==> src/rtl/pipe_wb_regfile.sv <==
// Write-back stage and 32-entry general register file (r0 hard-wired to zero),
// with a committed-write counter. Define REGFILE_BYPASS_EN for write-through reads.
module pipe_wb_regfile #(
  parameter int                 DATA_W    = 32,
  parameter logic [DATA_W-1:0]  RESET_VAL = '0
) (
  input  logic              clock,
  input  logic              resetn,
  input  logic              wwreg,
  input  logic              wm2reg,
  input  logic [4:0]        wrn,
  input  logic [DATA_W-1:0] walu,
  input  logic [DATA_W-1:0] wmo,
  input  logic [4:0]        rna,
  input  logic [4:0]        rnb,
  output logic [DATA_W-1:0] qa,
  output logic [DATA_W-1:0] qb,
  output logic [DATA_W-1:0] wdi,
  output logic              wcommit,
  output logic [31:0]       wb_count
);

  logic [DATA_W-1:0] rf [1:31];
  logic [31:0]       wb_count_q;
  logic [DATA_W-1:0] rda;
  logic [DATA_W-1:0] rdb;

  assign wdi     = wm2reg ? wmo : walu;
  assign wcommit = wwreg & (wrn != 5'd0) & resetn;

  always_ff @(posedge clock) begin
    if (!resetn) begin
      for (int i = 1; i < 32; i++) begin
        rf[i] <= RESET_VAL;
      end
    end else if (wcommit) begin
      rf[wrn] <= wdi;
    end
  end

  // Counter wraps naturally at 2^32; writes aimed at r0 never reach wcommit.
  always_ff @(posedge clock) begin
    if (!resetn) begin
      wb_count_q <= '0;
    end else if (wcommit) begin
      wb_count_q <= wb_count_q + 32'd1;
    end
  end

  assign wb_count = wb_count_q;

  always_comb begin
    rda = '0;
    rdb = '0;
    if (rna != 5'd0) rda = rf[rna];
    if (rnb != 5'd0) rdb = rf[rnb];
  end

`ifdef REGFILE_BYPASS_EN
  // wcommit already excludes r0, so a bypass never overrides the zero read.
  always_comb begin
    qa = rda;
    qb = rdb;
    if (wcommit && (rna == wrn)) qa = wdi;
    if (wcommit && (rnb == wrn)) qb = wdi;
  end
`else
  always_comb begin
    qa = rda;
    qb = rdb;
  end
`endif

endmodule
==> config.mk <==
export PLATFORM = asap7
export DESIGN_NAME = pipe_wb_regfile
export DESIGN_NICKNAME = d
export VERILOG_FILES = /design/src/rtl/pipe_wb_regfile.sv
export SDC_FILE = /design/constraint.sdc
export NUM_CORES = 2
export LEC_CHECK = 0
export BUFFER_PORTS_ARGS = -buffer_cell BUFx3_ASAP7_75t_R
export CORE_UTILIZATION = 45
export CORNER = TC
export DETAILED_ROUTE_END_ITERATION = 16
export SLEW_MARGIN = 5
export SYNTH_ARGS = -nofsm -noshare
export SYNTH_HDL_FRONTEND = slang
export SYNTH_SLANG_ARGS = --single-unit
==> constraint.sdc <==
# times in ps, capacitances in fF
create_clock -name clock -period 370 [get_ports clock]
set_input_delay 18.5 -clock clock [delete_from_list [all_inputs] [get_ports clock]]
set_output_delay 18.5 -clock clock [all_outputs]
set_load 2 [all_outputs]
==> out/metrics.yaml <==
rrSetupSlack_ps: 30
numCtsBuffers: 60
pwr-share-clk_pct: 40.8
finalHoldViolations: 0
cts.sinks: 1024
routed_via_density: 9.60
power_frac_seq_pct: 43.0
drtIter0Drc: 2752
cts_buffer_depth: 3
post_drt_wl_per_cell_um: 4.25
swShare_pct: 26.1
pwr-share-comb_pct: 16.2
synth.yosys.seq_area_share_pct: 34.0
fp.dieArea_mm2: 0.00213
cp-end-kind: "output pin"
dp_cells: 8104
dr.pass1.iters: 5
synthesis.area_um2: 878
start_util_pct: 45.2
clock_latency_ps: 101
ys.flop_type: "DFFHQNx1"
synth_async_sr_flop_share_pct: 0
stdcell_area_um2: 945
p_int_mw: 5.73
fin_util_pct: 48.7
synth_area_per_cell_um2: 0.112
yosysTopAreaCellShare_pct: 34.0
dp_slack_ps: 11.6
fmax_mhz: 2510
drv_cap: 0
ys_seq_elements: 1024
grt_pass1_vias: 63700
grt_pass1_wl_mm: 46.9
slew_headroom_pct: -45.9
row_count: 163
grt_overflow: 0
start_kind: "input pin"
hold_class: "input pin to flop"
n_antenna_cell: 0
worstSetupPathType: "input pin to output pin"
cts_root_buffer: "BUFx16f"
synth_cell_types: 39
yosys_warnings: 2
post-dp-hpwl_mm: 22.4
die_w_um: 46.2
ir_drop_mv: 4.92
failed_checks: "slew limit, setup timing"
holdWs_ps: 9.86
required_ps: 352
p_leak_nw: 946
synth_top_area_cell: "DFFHQNx1"
post_dp_cell_area_um2: 900
gr-usage-all-layers_pct: 18.8
htree_levels: 2
vias: 79900
worstPathArrival_ps: 380
layout.nets: 7954
port_buffers: 211
grt_max_degree: 199
totalWireLength_mm: 35.4
worst_slew_pin_slew_ps: 467
place_congestion: 0.640
skew_ps: 5.68
postLayoutSetupSlackWorst_ps: -28.3
crit_fanout: 68
tritoncts: "built"
total_power_mw: 7.75
area_delta_synth_final_pct: 7.58
io_pins: 212
netlist_top_cells_area: "DFFHQNx1, AO21x1, AND3x1"
dieHeight_um: 46.2
setup_tns_ps: -164
power_density_mw_per_mm2: 8210
core_area_mm2: 0.00194
fin_cells: 8323
drc: 0
final_max_slew_viol_count: 129
clk_pin_slew_ps: 17
drive_gt1_share_pct: 25.3
fin_crit_sh_pct: 108
status: "finished, violations left"
min_period_ps: 398
synth_nets: 7940
rsz0062_at_grt: "yes"
final-setup-viol-count: 24
power.switching_mw: 2.02
synth_cells: 7857
drtAntennaViolNets: 0
-- Yosys cell counts (8+ instances only) --
| master | n |
|---|---|
| AND2x2 | 303 |
| AND3x1 | 1086 |
| AO21x1 | 1378 |
| AO221x1 | 92 |
| AO22x1 | 12 |
| AO32x1 | 44 |
| AO33x2 | 9 |
| AOI221x1 | 40 |
| AOI22x1 | 30 |
| BUFx2 | 777 |
| BUFx3 | 10 |
| BUFx4f | 9 |
| DFFHQNx1 | 1024 |
| INVx1 | 1056 |
| NAND2x1 | 687 |
| NOR2x1 | 101 |
| OA211x2 | 665 |
| OA21x2 | 95 |
| OAI21x1 | 14 |
| OR2x2 | 26 |
| OR3x1 | 320 |
| OR4x1 | 24 |
| OR5x1 | 8 |
| XNOR2x2 | 16 |
-- cell type report --
| cell class | count | area, µm² |
|---|---|---|
| Clock buffer | 96 | 31.5 |
| Clock inverter | 10 | 1.14 |
| Sequential cell | 1024 | 299 |
| Fill cell | 10000 | 997 |
| Tap cell | 408 | 11.9 |
| Inverter | 1056 | 46.4 |
| Multi-Input combinational cell | 4979 | 475 |
| Timing Repair Buffer | 750 | 80.6 |
-- per-layer routing --
metal | routed length (µm) | up-vias | track usage [%] | share of wire (%)
M5 | 989 | 44 | 3.33 | 2.8
M4 | 6820 | 848 | 9.62 | 19
M3 | 16400 | 8643 | 37.3 | 46
M2 | 11100 | 43600 | 41.6 | 31
M7 | 34 | - | 0.154 | 0.096
M6 | 34 | 12 | 0.0229 | 0.096
M1 | - | 26800 | - | -
-- worst paths after layout --
check                                               from                   endpoint  cells after the start
worst min register to register  wb_count[4]$_SDFFE_PN0P_   wb_count[4]$_SDFFE_PN0P_                      2
worst max register to register  wb_count[3]$_SDFFE_PN0P_  wb_count[16]$_SDFFE_PN0P_                      8
worst max-delay path                              rnb[0]                     qb[19]                      7
worst min-delay path                            walu[28]   rf[21][28]$_SDFFCE_PN0P_                      3
-- worst max-delay path, stage by stage --
cell	delay [ps]
BUFx12	24
BUFx6f	30
OA211x2	77
OR3x1	31
AO33x2	47
OR3x1	42
BUFx3	28
-- layout by cell type (no fill, tap or decap), types with 44 or more instances in the layout --
| master | synthesis | final |
|---|---|---|
| AO21x1 | 1378 | 1374 |
| AND3x1 | 1086 | 1082 |
| INVx1 | 1056 | 1048 |
| DFFHQNx1 | 1024 | 1024 |
| NAND2x1 | 687 | 687 |
| OA211x2 | 665 | 665 |
| BUFx3 | 10 | 520 |
| OR3x1 | 320 | 320 |
| AND2x2 | 303 | 303 |
| BUFx6f | 1 | 176 |
| NOR2x1 | 101 | 101 |
| OA21x2 | 95 | 95 |
| AO221x1 | 92 | 92 |
| BUFx24 | 0 | 65 |
| AO32x1 | 44 | 44 |
-- cell families (layout without fill, tap and decap cells) --
group                     Yosys count  after routing  share of synthesized area, %
AOI/OAI and AO/OA                2399           2399                          28.1
xor gates and xnor gates           19             19                         0.352
buffers and inverters            1854           1912                          12.0
DFF                              1024           1024                          34.0
and+or+nand+nor                  2561           2561                          25.6
-- sequential cells by signal (all words and copies together) (netlist names) --
name      cells
rf          992
wb_count     32
-- power by group through the flow --
stage | clock (mW) | sequential (mW) | combinational [mW]
after floorplan | 0 | 3.45 | 0.858
after global placement | 0 | 3.45 | 1.19
after detailed placement | 0 | 3.45 | 1.19
after CTS | 3.14 | 3.34 | 1.22
after global routing | 3.23 | 3.33 | 1.27
final | 3.17 | 3.33 | 1.25
-- what timing repair did --
action	in CTS	in global routing
hold endpoints to repair	114	0
hold buffers	24	0
resized for setup	36	11
pin swaps	111	57
setup endpoints to repair	53	53
setup buffers	73	15
(Power assumes the default switching activity.)
